## src/rtl/egd_stream_ctrl_if.sv

```systemverilog
// Word-wide valid/ready handshake between a bitstream source and egd_stream_ctrl.
interface egd_stream_ctrl_if #(
  parameter int WORD_W = 8
);
  logic [WORD_W-1:0] in_data;
  logic              in_valid;
  logic              in_ready;

  modport master (output in_data, output in_valid, input in_ready);
  modport slave  (input in_data, input in_valid, output in_ready);
endinterface

```

## src/rtl/egd_stream_ctrl.sv

```systemverilog
// Double-buffered word-to-serial sequencer feeding an Exp-Golomb decoder,
// stopping after a programmed number of decoded symbols.
module egd_stream_ctrl #(
  parameter int WORD_W = 8,
  parameter int CNT_W  = 16
) (
  input  logic             clk,
  input  logic             rst,
  input  logic             start,
  input  logic [CNT_W-1:0] sym_num,
  egd_stream_ctrl_if.slave src,
  output logic             dec_rst,
  output logic             si_data,
  input  logic             busy,
  input  logic             valid,
  output logic [CNT_W-1:0] sym_cnt,
  output logic [CNT_W-1:0] bit_cnt,
  output logic             done,
  output logic             underrun
);

  localparam int REM_W = (WORD_W > 1) ? $clog2(WORD_W) : 1;
  localparam logic [REM_W-1:0] REM_LOAD = REM_W'(WORD_W - 1);

  typedef enum logic [2:0] {
    S_IDLE, S_INIT, S_FILL, S_STREAM, S_DONE, S_ERR
  } state_t;

  state_t            state_reg, state_next;
  logic              init_cnt_reg;
  logic [WORD_W-1:0] shift_reg;
  logic [WORD_W-1:0] hold_reg;
  logic [REM_W-1:0]  rem_reg;
  logic              hold_full_reg;
  logic              si_data_reg;
  logic [CNT_W-1:0]  sym_cnt_reg;
  logic [CNT_W-1:0]  bit_cnt_reg;
  logic [CNT_W-1:0]  sym_num_reg;

  logic              ready;
  logic              xfer;
  logic              in_stream;
  logic              advance;
  logic              rem_zero;
  logic              fill_load;
  logic              take_hold;
  logic              take_bypass;
  logic              next_bit;
  logic              starved;
  logic              sym_hit;
  logic              accept_start;
  logic [WORD_W-1:0] shift_adv;

  assign xfer         = src.in_valid && ready;
  assign in_stream    = (state_reg == S_STREAM);
  assign advance      = in_stream && !busy;
  assign rem_zero     = (rem_reg == '0);
  assign fill_load    = (state_reg == S_FILL) && hold_full_reg;
  // Priority of a non-stalled cycle: next bit, then hold word, then bypass.
  assign next_bit     = advance && !rem_zero;
  assign take_hold    = fill_load || (advance && rem_zero && hold_full_reg);
  assign take_bypass  = advance && rem_zero && !hold_full_reg && xfer;
  assign starved      = advance && rem_zero && !hold_full_reg && !xfer;
  assign sym_hit      = in_stream && valid && ((sym_cnt_reg + CNT_W'(1)) == sym_num_reg);
  assign accept_start = start && ((state_reg == S_IDLE) || (state_reg == S_DONE));
  assign shift_adv    = shift_reg << 1;

  always_ff @(posedge clk) begin
    if (rst) begin
      state_reg <= S_IDLE;
    end else begin
      state_reg <= state_next;
    end
  end

  always_comb begin
    state_next = state_reg;
    case (state_reg)
      S_IDLE, S_DONE: begin
        if (start) begin
          state_next = (sym_num == '0) ? S_DONE : S_INIT;
        end
      end
      S_INIT: begin
        if (init_cnt_reg) begin
          state_next = S_FILL;
        end
      end
      S_FILL: begin
        if (hold_full_reg) begin
          state_next = S_STREAM;
        end
      end
      S_STREAM: begin
        // Reaching the symbol target wins over a starved advance.
        if (sym_hit) begin
          state_next = S_DONE;
        end else if (starved) begin
          state_next = S_ERR;
        end
      end
      S_ERR:   state_next = S_ERR;
      default: state_next = S_IDLE;
    endcase
  end

  always_comb begin
    ready    = 1'b0;
    dec_rst  = 1'b0;
    done     = 1'b0;
    underrun = 1'b0;
    case (state_reg)
      S_INIT: begin
        ready   = !hold_full_reg;
        dec_rst = 1'b1;
      end
      S_FILL, S_STREAM: ready    = !hold_full_reg;
      S_DONE:           done     = 1'b1;
      S_ERR:            underrun = 1'b1;
      default: ;
    endcase
  end

  assign src.in_ready = ready;
  assign si_data      = si_data_reg;
  assign sym_cnt      = sym_cnt_reg;
  assign bit_cnt      = bit_cnt_reg;

  always_ff @(posedge clk) begin
    if (rst) begin
      init_cnt_reg  <= 1'b0;
      shift_reg     <= '0;
      hold_reg      <= '0;
      rem_reg       <= '0;
      hold_full_reg <= 1'b0;
      si_data_reg   <= 1'b0;
      sym_cnt_reg   <= '0;
      bit_cnt_reg   <= '0;
      sym_num_reg   <= '0;
    end else begin
      init_cnt_reg <= (state_reg == S_INIT) ? ~init_cnt_reg : 1'b0;
      if (accept_start) begin
        // A new run flushes both buffers; si_data keeps its last value.
        shift_reg     <= '0;
        rem_reg       <= '0;
        hold_full_reg <= 1'b0;
        if (sym_num != '0) begin
          sym_num_reg <= sym_num;
          sym_cnt_reg <= '0;
          bit_cnt_reg <= '0;
        end
      end else begin
        if (take_hold) begin
          shift_reg   <= hold_reg;
          si_data_reg <= hold_reg[WORD_W-1];
          rem_reg     <= REM_LOAD;
        end else if (take_bypass) begin
          shift_reg   <= src.in_data;
          si_data_reg <= src.in_data[WORD_W-1];
          rem_reg     <= REM_LOAD;
        end else if (next_bit) begin
          shift_reg   <= shift_adv;
          si_data_reg <= shift_adv[WORD_W-1];
          rem_reg     <= rem_reg - REM_W'(1);
        end

        if (xfer && !take_bypass) begin
          hold_reg      <= src.in_data;
          hold_full_reg <= 1'b1;
        end else if (take_hold) begin
          hold_full_reg <= 1'b0;
        end

        if (fill_load) begin
          bit_cnt_reg <= CNT_W'(1);
        end else if (advance && !starved) begin
          bit_cnt_reg <= bit_cnt_reg + CNT_W'(1);
        end

        if (in_stream && valid) begin
          sym_cnt_reg <= sym_cnt_reg + CNT_W'(1);
        end
      end
    end
  end

endmodule

```

## src/flat_wrapper.sv

```systemverilog
// flat-port wrapper written by rule: the top's interface ports become plain ports
module egd_stream_ctrl_flat 
#(
  parameter int WORD_W = 8,
  parameter int CNT_W  = 16
)
  (clk, rst, start, sym_num, dec_rst, si_data, busy, valid, sym_cnt, bit_cnt, done, underrun, src_in_data, src_in_valid, src_in_ready);
  egd_stream_ctrl_if #(.WORD_W(WORD_W)) src_i ();
  input  logic clk;
  input  logic rst;
  input  logic start;
  input  logic [CNT_W-1:0] sym_num;
  output logic dec_rst;
  output logic si_data;
  input  logic busy;
  input  logic valid;
  output logic [CNT_W-1:0] sym_cnt;
  output logic [CNT_W-1:0] bit_cnt;
  output logic done;
  output logic underrun;
  input wire logic [$bits(src_i.in_data)-1:0] src_in_data;
  input wire logic [$bits(src_i.in_valid)-1:0] src_in_valid;
  output wire logic [$bits(src_i.in_ready)-1:0] src_in_ready;
  assign src_i.in_data = src_in_data;
  assign src_i.in_valid = src_in_valid;
  assign src_in_ready = src_i.in_ready;
  egd_stream_ctrl #(.WORD_W(WORD_W), .CNT_W(CNT_W)) u_core (.clk(clk), .rst(rst), .start(start), .sym_num(sym_num), .src(src_i), .dec_rst(dec_rst), .si_data(si_data), .busy(busy), .valid(valid), .sym_cnt(sym_cnt), .bit_cnt(bit_cnt), .done(done), .underrun(underrun));
endmodule
```

## config.mk

```make
export PLATFORM = ihp-sg13g2
export DESIGN_NAME = egd_stream_ctrl_flat
export DESIGN_NICKNAME = d
export VERILOG_FILES = /design/src/rtl/egd_stream_ctrl_if.sv /design/src/rtl/egd_stream_ctrl.sv /design/src/flat_wrapper.sv
export SDC_FILE = /design/constraint.sdc
export NUM_CORES = 1
export LEC_CHECK = 0
export CORE_MARGIN = 35
export CORE_UTILIZATION = 55
export DETAILED_ROUTE_END_ITERATION = 12
export DONT_BUFFER_PORTS = 1
export HOLD_SLACK_MARGIN = 0.12
export PLACE_DENSITY = 0.73
export SYNTH_ARGS = -nofsm -noshare
export SYNTH_HDL_FRONTEND = slang
export SYNTH_SLANG_ARGS = --single-unit
```

## constraint.sdc

```tcl
create_clock -name clk -period 1.8 [get_ports clk]
set_input_delay 0.09 -clock clk [delete_from_list [all_inputs] [get_ports clk]]
set_output_delay 0.09 -clock clk [all_outputs]
set_load 0.01 [all_outputs]
```

==> flow_summary.yaml, run 1 <==
run_status:
  outcome: "finished with violations"
  violations: "max-fanout violations"
yosys:
  synth_seq_cells: 72
  synth_comb_area_leader: "simple AND/OR/NAND/NOR gates"
  synth_top_flop_cell: "dfrbpq_1"
  yosysWarnings: 1
  muxShareOfSynthArea: 0.0425
  avgSynthCellArea_um2: 14.8
  synth_compound_area_frac: 0.165
  synthCells: 549
  synth_area_mm2: 0.00812
  synth_xor_area_frac: 0.0215
  ys_types: 33
  yosysSeqAreaShare: 0.435
  synthSimpleGateAreaFrac: 0.274
clock_network:
  clk_latency_ns: 0.33
  clk_path_buf_depth: 2
  cts_sinks: 72
  cts_made_buffers: 17
  htreeDepth: 4
  root_buffer: "buf_4"
  path_clk_slew_ns: 0.04
  cts_tree: "done"
cells_and_area:
  fillers: 723
  final_nets: 720
  n_antenna_cell: 0
  synthToLayoutAreaGrowth_pct: 19.0
  drive_above_1_share: 0.0359
timing:
  worst_pin_slew_ns: 0.359
  period_minus_slack_ns: 1.63
  max_slew_margin: 0.857
  hold_violations: 0
  drv_slew: 0
  finClkSkew_ns: 0.00531
  rsz0062_at_grt: "no"
  fanout_violations: 1
  setup_tns_ns: 0
  period_share: 0.904
  max_freq_ghz: 0.614
  setup_violations: 0
setup_path:
  worst_path_max_delay_cell: "dlygate4sd3_1"
  arrival_ns: 1.83
  setup.worst_path.end_class: "flop"
  crit_path_cell_trace: "buf_2 -> or2_1 -> and2_1 -> nand2_1 -> a21oi_1 -> buf_1 -> nand2_1 -> dlygate4sd3_1 -> a21oi_1"
  crit_fanout: 8
  critical_path_required_ns: 2.00
  worstSetupPathType: "reg -> reg"
  setup.worst_path.start_class: "flop"
  critPathMaxStageDelay_ns: 0.39
power_and_ir_drop:
  leakagePower_uw: 0.330
  irDropWorstVdd_v: 0.00945
  power.total_uw: 4170
  power.density_mw_per_mm2: 432
grt:
  grt_overflow: 0
  antenna_found_initial: 0
  grt.total_usage: 0.0662
  grt_pass1_wl_mm: 28.1
  grt_pass1_vias: 4133
  grt_max_degree: 65
floorplanning:
  std_cell_rows: 31
  die_w_um: 191
  core_mm2: 0.0142
  dieArea_mm2: 0.0367
  n_tap_cell: 0
  ios: 67
  die_y_um: 191
  start_util: 0.570
detailed_routing:
  ant_nets: 0
  viasPerCell: 6.16
  firstDrtPassIters: 4
  wl_per_cell_um: 26.3
  vias: 4290
  dr.first_iter.drc_count: 248
  routed_wl_mm: 18.3
  drc_errors: 0
min_path:
  hp-class: "in -> reg"
place:
  place_congestion: 0.500
  io_buffer_count: 0
  dpl.hpwl_mm: 13.7
flow_run:
  cap_violations: 0
==> final cells by class <==
| class | instances | area, µm² | share of cell area |
|---|---|---|---|
| Multi-Input combinational cell | 417 | 4080 | 0.422 |
| Timing Repair Buffer | 93 | 1010 | 0.104 |
| Sequential cell | 72 | 3530 | 0.365 |
| Clock buffer | 17 | 392 | 0.0406 |
| Clock inverter | 8 | 43.5 | 0.00451 |
| Tie cell | 72 | 523 | 0.0541 |
| Inverter | 17 | 92.5 | 0.00958 |
==> logic make-up (layout without fill, tap and decap cells) <==
kind of cell	Yosys count	in the layout
compound gates	141	141
simple gates	245	245
other cells	1	72
xor+xnor	12	12
mux	19	19
buf+inv	59	135
flops	72	72
==> worst paths after layout <==
| check | slack, ns | end | from | depth (start not counted) |
|---|---|---|---|---|
| setup / recovery | 0.17 | u_core.hold_reg[7]$_SDFFE_PP0P_ | u_core.state_reg[0]$_SDFFE_PP0P_ | 9 |
| hold / removal | 0.14 | u_core.shift_reg[6]$_SDFFE_PP0P_ | busy | 4 |
| setup reg to reg | 0.17 | u_core.hold_reg[7]$_SDFFE_PP0P_ | u_core.state_reg[0]$_SDFFE_PP0P_ | 9 |
| hold reg to reg | 0.28 | u_core.init_cnt_reg$_SDFF_PP0_ | u_core.init_cnt_reg$_SDFF_PP0_ | 1 |
==> power by group <==
part / switching (µW) / internal (µW)
logic: 410 / 271
clock network: 446 / 682
registers: 52.1 / 2310
==> metrics by stage <==
stage / instances / instance area [µm²] / setup WS, ns / hold slack, ns / util
5_1_grt: 696 / 9660 / 0.0357 / 0.130 / 0.679
4_1_cts: 685 / 9580 / 0.0846 / 0.127 / 0.673
3_5_place_dp: 624 / 8560 / 0.188 / 0.181 / 0.601
6_report: 696 / 9660 / 0.172 / 0.141 / 0.679
3_3_place_gp: 624 / 8560 / 0.248 / 0.181 / 0.601
2_1_floorplan: 620 / 8630 / 0.241 / 0.196 / -
==> worst max-delay path: cells and delay by family (launching register included) <==
kind	cells	cell delay, ns
simple gates	4	0.44
flops	1	0.19
compound gates	2	0.19
buf+inv	3	0.69
==> routing by layer <==
layer   up-vias  GRT usage  routed length (µm)
Metal2     1964      0.176                9960
Metal3      148     0.0967                7500
Metal5        -          0                   0
Metal1     2178          -                   -
Metal4        0   0.000835                 817
==> cell usage after synthesis, types with 12 or more instances <==
master | n | area share
inv_1 | 17 | 0.011
nand2_1 | 55 | 0.049
nand3b_1 | 16 | 0.025
nand2b_1 | 18 | 0.020
dfrbpq_1 | 72 | 0.43
mux2_1 | 19 | 0.042
nand4_1 | 12 | 0.016
a21oi_1 | 83 | 0.093
nor3_1 | 16 | 0.018
nand3_1 | 16 | 0.018
nor2b_1 | 19 | 0.021
o21ai_1 | 43 | 0.048
buf_1 | 28 | 0.025
nor2_1 | 50 | 0.045
==> repair_timing <==
item,in CTS,in global routing
resized for setup,0,2
hold buffers,36,0
setup buffers,0,0
endpoints found under the hold margin,71,0
setup endpoints to repair,0,4
==> placed cells by master, fill, tap and decap left out, types with 4 or more instances in the layout <==
master and instances:
dfrbpq_1 72, a221oi_1 5, and2_1 9, nand4_1 12, or2_1 8, xnor2_1 6
tiehi 72, nand2_1 55, dlygate4sd3_1 36, o21ai_1 43, nor2_1 50, a21o_1 7
xor2_1 6, mux2_1 19, nand3_1 16, a21oi_1 83, and3_1 4, nor4_1 9
buf_8 16, nor3_1 16, buf_1 54, inv_1 25, nand2b_1 18, nor2b_1 19
nand3b_1 16
No activity file was read; power rests on OpenSTA's default activity.
==> run 2, diff against run 1 <==
==> constraint.sdc (replaced) <==
create_clock -name clk -period 2.09 [get_ports clk]
set_input_delay 0.3135 -clock clk [delete_from_list [all_inputs] [get_ports clk]]
set_output_delay 0.3135 -clock clk [all_outputs]
set_load 0.01 [all_outputs]
==> flow_summary.yaml, run 2 (synthesized netlist as in run 1, its figures left out) <==
run_status:
  outcome: "finished with violations"
  violations: "max-fanout violations"
cells_and_area:
  final_cells: 672
  synthToLayoutAreaGrowth_pct: 15.7
  final_common_cell: "a21oi_1"
  mostFrequentLayoutCells: "a21oi_1 (83), dfrbpq_1 (72), tiehi (72)"
  register_area_mm2: 0.00353
  drive_above_1_share: 0.0342
  fillers: 726
  final_nets: 696
  multi_input_area_mm2: 0.00408
  n_antenna_cell: 0
floorplanning:
  std_cell_rows: 31
  ios: 67
  n_tap_cell: 0
  core_mm2: 0.0142
  die_w_um: 191
  start_util: 0.570
  dieArea_mm2: 0.0367
  die_y_um: 191
setup_path:
  worst_path_max_delay_cell: "nor4_2"
  rr_endpoint: "u_core.state_reg[2]$_SDFFE_PP0P_"
  cp.depth: 7
  cp_num_buf_inv: 0
  critPathMaxStageDelay_ns: 0.34
  worstSetupPathType: "reg -> reg"
  crit_path_cell_trace: "nand3_1 -> nor4_2 -> mux2_1 -> a22oi_1 -> or4_1 -> o21ai_1 -> a21o_1"
  reg2regPathDepth: 7
  reg2reg_slack_ns: 0.29
  cp-startpoint: "u_core.sym_cnt[9]$_SDFFE_PP0P_"
  reg2reg_from: "u_core.sym_cnt[9]$_SDFFE_PP0P_"
  crit_path_end: "u_core.state_reg[2]$_SDFFE_PP0P_"
  crit_fanout: 7
  critical_path_required_ns: 2.31
  setup.worst_path.end_class: "flop"
  arrival_ns: 2.02
  path_delay_family: "simple AND/OR/NAND/NOR gates"
  setup.worst_path.start_class: "flop"
flow_run:
  cap_violations: 0
timing:
  worst_pin_slew_ns: 0.522
  setup_violations: 0
  period_share: 0.862
  setup_tns_ns: 0
  max_freq_ghz: 0.555
  max_slew_margin: 0.792
  period_minus_slack_ns: 1.80
  hold_violations: 0
  rsz0062_at_grt: "no"
  fanout_violations: 1
  drv_slew: 0
  finClkSkew_ns: 0.00292
grt:
  grt_pass1_vias: 3909
  antenna_found_initial: 0
  grt_pass1_wl_mm: 26.9
  grt_overflow: 0
  grt.total_usage: 0.0643
  grt_max_degree: 59
clock_network:
  cts_made_buffers: 17
  htreeDepth: 4
  root_buffer: "buf_4"
  cts_tree: "done"
  clk_path_buf_depth: 2
  cts_resized: 0
  cts_sinks: 72
  path_clk_slew_ns: 0.03
  clk_latency_ns: 0.34
power_and_ir_drop:
  irDropWorstVdd_v: 0.00609
  power.density_mw_per_mm2: 379
  leakagePower_uw: 0.344
detailed_routing:
  dr.first_iter.drc_count: 241
  vias: 4158
  ant_nets: 0
  routed_wl_mm: 18.0
  firstDrtPassIters: 4
  viasPerCell: 6.19
  drc_errors: 0
  wl_per_cell_um: 26.7
place:
  post-place-cells: 612
  place_congestion: 0.500
  io_buffer_count: 0
  dpl.hpwl_mm: 13.2
min_path:
  hp-class: "in -> reg"
==> run 2: layout make-up <==
class                           instances  share of cell area
Timing Repair Buffer                   69              0.0786
Multi-Input combinational cell        417               0.434
Sequential cell                        72               0.375
Tie cell                               72              0.0556
Clock buffer                           17              0.0417
Clock inverter                          8             0.00463
Inverter                               17             0.00985
==> run 2: what timing repair did <==
action	4_1_cts	5_1_grt
endpoints found under the hold margin	58	1
setup endpoints to repair	0	0
setup buffers	0	0
hold buffers	25	1
==> run 2: where the power goes <==
group	internal [µW]	total [µW]	switching, µW
Combinational	199	533	334
Sequential	1990	2040	51.7
Clock	588	981	392
Total	2780	3560	778
==> run 2: how the worst min path moves through the flow <==
stage / startpoint / cells after the start / to
after floorplan: u_core.init_cnt_reg$_SDFF_PP0_ / 1 / u_core.init_cnt_reg$_SDFF_PP0_
after global placement: u_core.init_cnt_reg$_SDFF_PP0_ / 1 / u_core.init_cnt_reg$_SDFF_PP0_
after detailed placement: u_core.init_cnt_reg$_SDFF_PP0_ / 1 / u_core.init_cnt_reg$_SDFF_PP0_
after CTS: src_in_data[4] / 2 / u_core.hold_reg[4]$_SDFFE_PP0P_
after global routing: src_in_data[4] / 2 / u_core.hold_reg[4]$_SDFFE_PP0P_
final: src_in_data[4] / 2 / u_core.hold_reg[4]$_SDFFE_PP0P_
==> run 2: stage by stage <==
step	setup slack, ns	cell area [µm²]	util	power (µW)	hold WS, ns
5_1_grt	0.145	9390	0.660	3700	0.130
6_report	0.289	9390	0.660	3560	0.126
2_1_floorplan	0.531	8630	-	2430	0.250
4_1_cts	0.254	9310	0.654	3570	0.122
3_5_place_dp	0.215	8470	0.595	2550	0.279
3_3_place_gp	0.276	8470	0.595	2530	0.277
==> run 2: metal layers <==
metal | track usage | routed length, µm | vias to the layer above
Metal3 | 0.0907 | 7150 | 167
Metal5 | 0 | 0 | -
Metal1 | - | - | 2129
Metal4 | 0.000477 | 868 | 0
Metal2 | 0.175 | 9940 | 1862
==> run 2: worst register-to-register path, stage by stage, from the launching register on <==
cell and delay, ns:
dfrbpq_1 0.29, nand3_1 0.26, nor4_2 0.34, mux2_1 0.18
a22oi_1 0.10, or4_1 0.25, o21ai_1 0.13, a21o_1 0.13
==> run 3, diff against run 2 <==
clock period = 2.2 ns   (was 2.09 ns; I/O delays follow)
==> flow_summary.yaml, run 3 (synthesized netlist as in run 1, its figures left out) <==
run_status:
  violations: "max-fanout violations"
  outcome: "finished with violations"
detailed_routing:
  ant_nets: 0
  firstDrtPassIters: 4
  routed_wl_mm: 17.7
  vias: 4094
  wl_per_cell_um: 26.4
  dr.first_iter.drc_count: 223
  viasPerCell: 6.12
  drc_errors: 0
timing:
  worst_pin_slew_ns: 0.509
  finClkSkew_ns: 0.00549
  drv_slew: 0
  rsz0062_at_grt: "no"
  fanout_violations: 1
  setup_tns_ns: 0
  hold_violations: 0
  setup_violations: 0
  holdWs_ns: 0.138
  max_freq_ghz: 0.531
  max_slew_margin: 0.797
  period_minus_slack_ns: 1.88
  period_share: 0.856
clock_network:
  cts_tree: "done"
  path_clk_slew_ns: 0.03
  root_buffer: "buf_4"
  clk_latency_ns: 0.33
  ctsHoldBuffers: 25
  htreeDepth: 4
  clk_path_buf_depth: 2
  cts_resized: 0
  postCtsSetupRepairBufs: 0
  cts_made_buffers: 17
  cts_sinks: 72
place:
  io_buffer_count: 0
  post-place-cells: 608
  place_congestion: 0.508
  dpl.hpwl_mm: 12.9
power_and_ir_drop:
  combPwrFrac: 0.151
  irDropWorstVdd_v: 0.00827
  switching_share: 0.219
  power.total_uw: 3380
  leakagePower_uw: 0.350
  power_frac_seq: 0.573
  clockPowerShare: 0.277
  switchingPower_uw: 741
  intPower_uw: 2640
  power.density_mw_per_mm2: 361
grt:
  grt.total_usage: 0.0628
  metal4_usage: 0
  grtUsagemetal3: 0.0923
  grt_pass1_wl_mm: 26.4
  antenna_found_initial: 0
  use_metal2: 0.167
  grt_max_degree: 59
  grt_pass1_vias: 3868
  grt_overflow: 0
  busiest_layer: "Metal2"
cells_and_area:
  drive_above_1_share: 0.0344
  final_nets: 693
  fillers: 698
  synthToLayoutAreaGrowth_pct: 15.5
  mostFrequentLayoutCells: "a21oi_1 (83), dfrbpq_1 (72), tiehi (72)"
  n_antenna_cell: 0
  final_cells: 669
  final_common_cell: "a21oi_1"
setup_path:
  worstSetupPathType: "reg -> reg"
  setup.worst_path.end_class: "flop"
  critical_path_required_ns: 2.41
  setup.worst_path.start_class: "flop"
  crit_fanout: 8
  arrival_ns: 2.10
flow_run:
  cap_violations: 0
floorplanning:
  die_y_um: 191
  start_util: 0.570
  die_w_um: 191
  dieArea_mm2: 0.0367
  std_cell_rows: 31
  n_tap_cell: 0
  ios: 67
  core_mm2: 0.0142
min_path:
  hp-class: "in -> reg"
## run 3: changes by cell type in the layout (fill, tap and decap cells not counted)
cell | before | now
buf_1 | 42 | 39
## run 3: through the flow
| step | cell area (µm²) | util | setup WS [ns] |
|---|---|---|---|
| CTS | 9280 | 0.652 | 0.278 |
| global placement | 8440 | 0.593 | 0.162 |
| floorplan | 8630 | - | 0.641 |
| finish | 9370 | 0.659 | 0.317 |
| global route | 9370 | 0.659 | 0.157 |
| detailed placement | 8440 | 0.593 | 0.120 |
## run 3: layer usage
layer / routed length, µm / vias to the layer above
Metal4: 570 / 0
Metal1: - / 2121
Metal2: 9790 / 1860
Metal5: 0 / -
Metal3: 7290 / 113
## run 3: final cells by class
cell class | instances | area (µm²) | area share
tie | 72 | 523 | 0.0557
clock inverter | 8 | 43.5 | 0.00465
timing repair buffer | 66 | 717 | 0.0765
sequential | 72 | 3530 | 0.376
inverter | 17 | 92.5 | 0.00987
clock buffer | 17 | 392 | 0.0418
multi-input combinational | 417 | 4080 | 0.435
## run 3: power by group through the flow
stage               clock network, µW  logic, µW  registers [µW]
floorplan                           0        372            1940
global placement                    0        446            1950
detailed placement                  0        458            1950
CTS                               951        499            1940
global route                     1000        564            1940
finish                            935        509            1940
## run 3: worst max-delay path, cell delays in order (launching register included)
cell	delay [ns]
dfrbpq_1	0.30
nand4_1	0.32
nor4_2	0.36
mux2_1	0.18
a22oi_1	0.09
or4_1	0.26
o21ai_1	0.13
a21o_1	0.13
## run 3: final timing paths
kind,start,end,slack [ns],cells past startpoint
hold / removal,rst,u_core.state_reg[2]$_SDFFE_PP0P_,0.14,2
setup reg to reg,u_core.sym_cnt[1]$_SDFFE_PP0P_,u_core.state_reg[2]$_SDFFE_PP0P_,0.32,7
hold reg to reg,u_core.init_cnt_reg$_SDFF_PP0_,u_core.init_cnt_reg$_SDFF_PP0_,0.28,1
setup / recovery,u_core.sym_cnt[1]$_SDFFE_PP0P_,u_core.state_reg[2]$_SDFFE_PP0P_,0.32,7
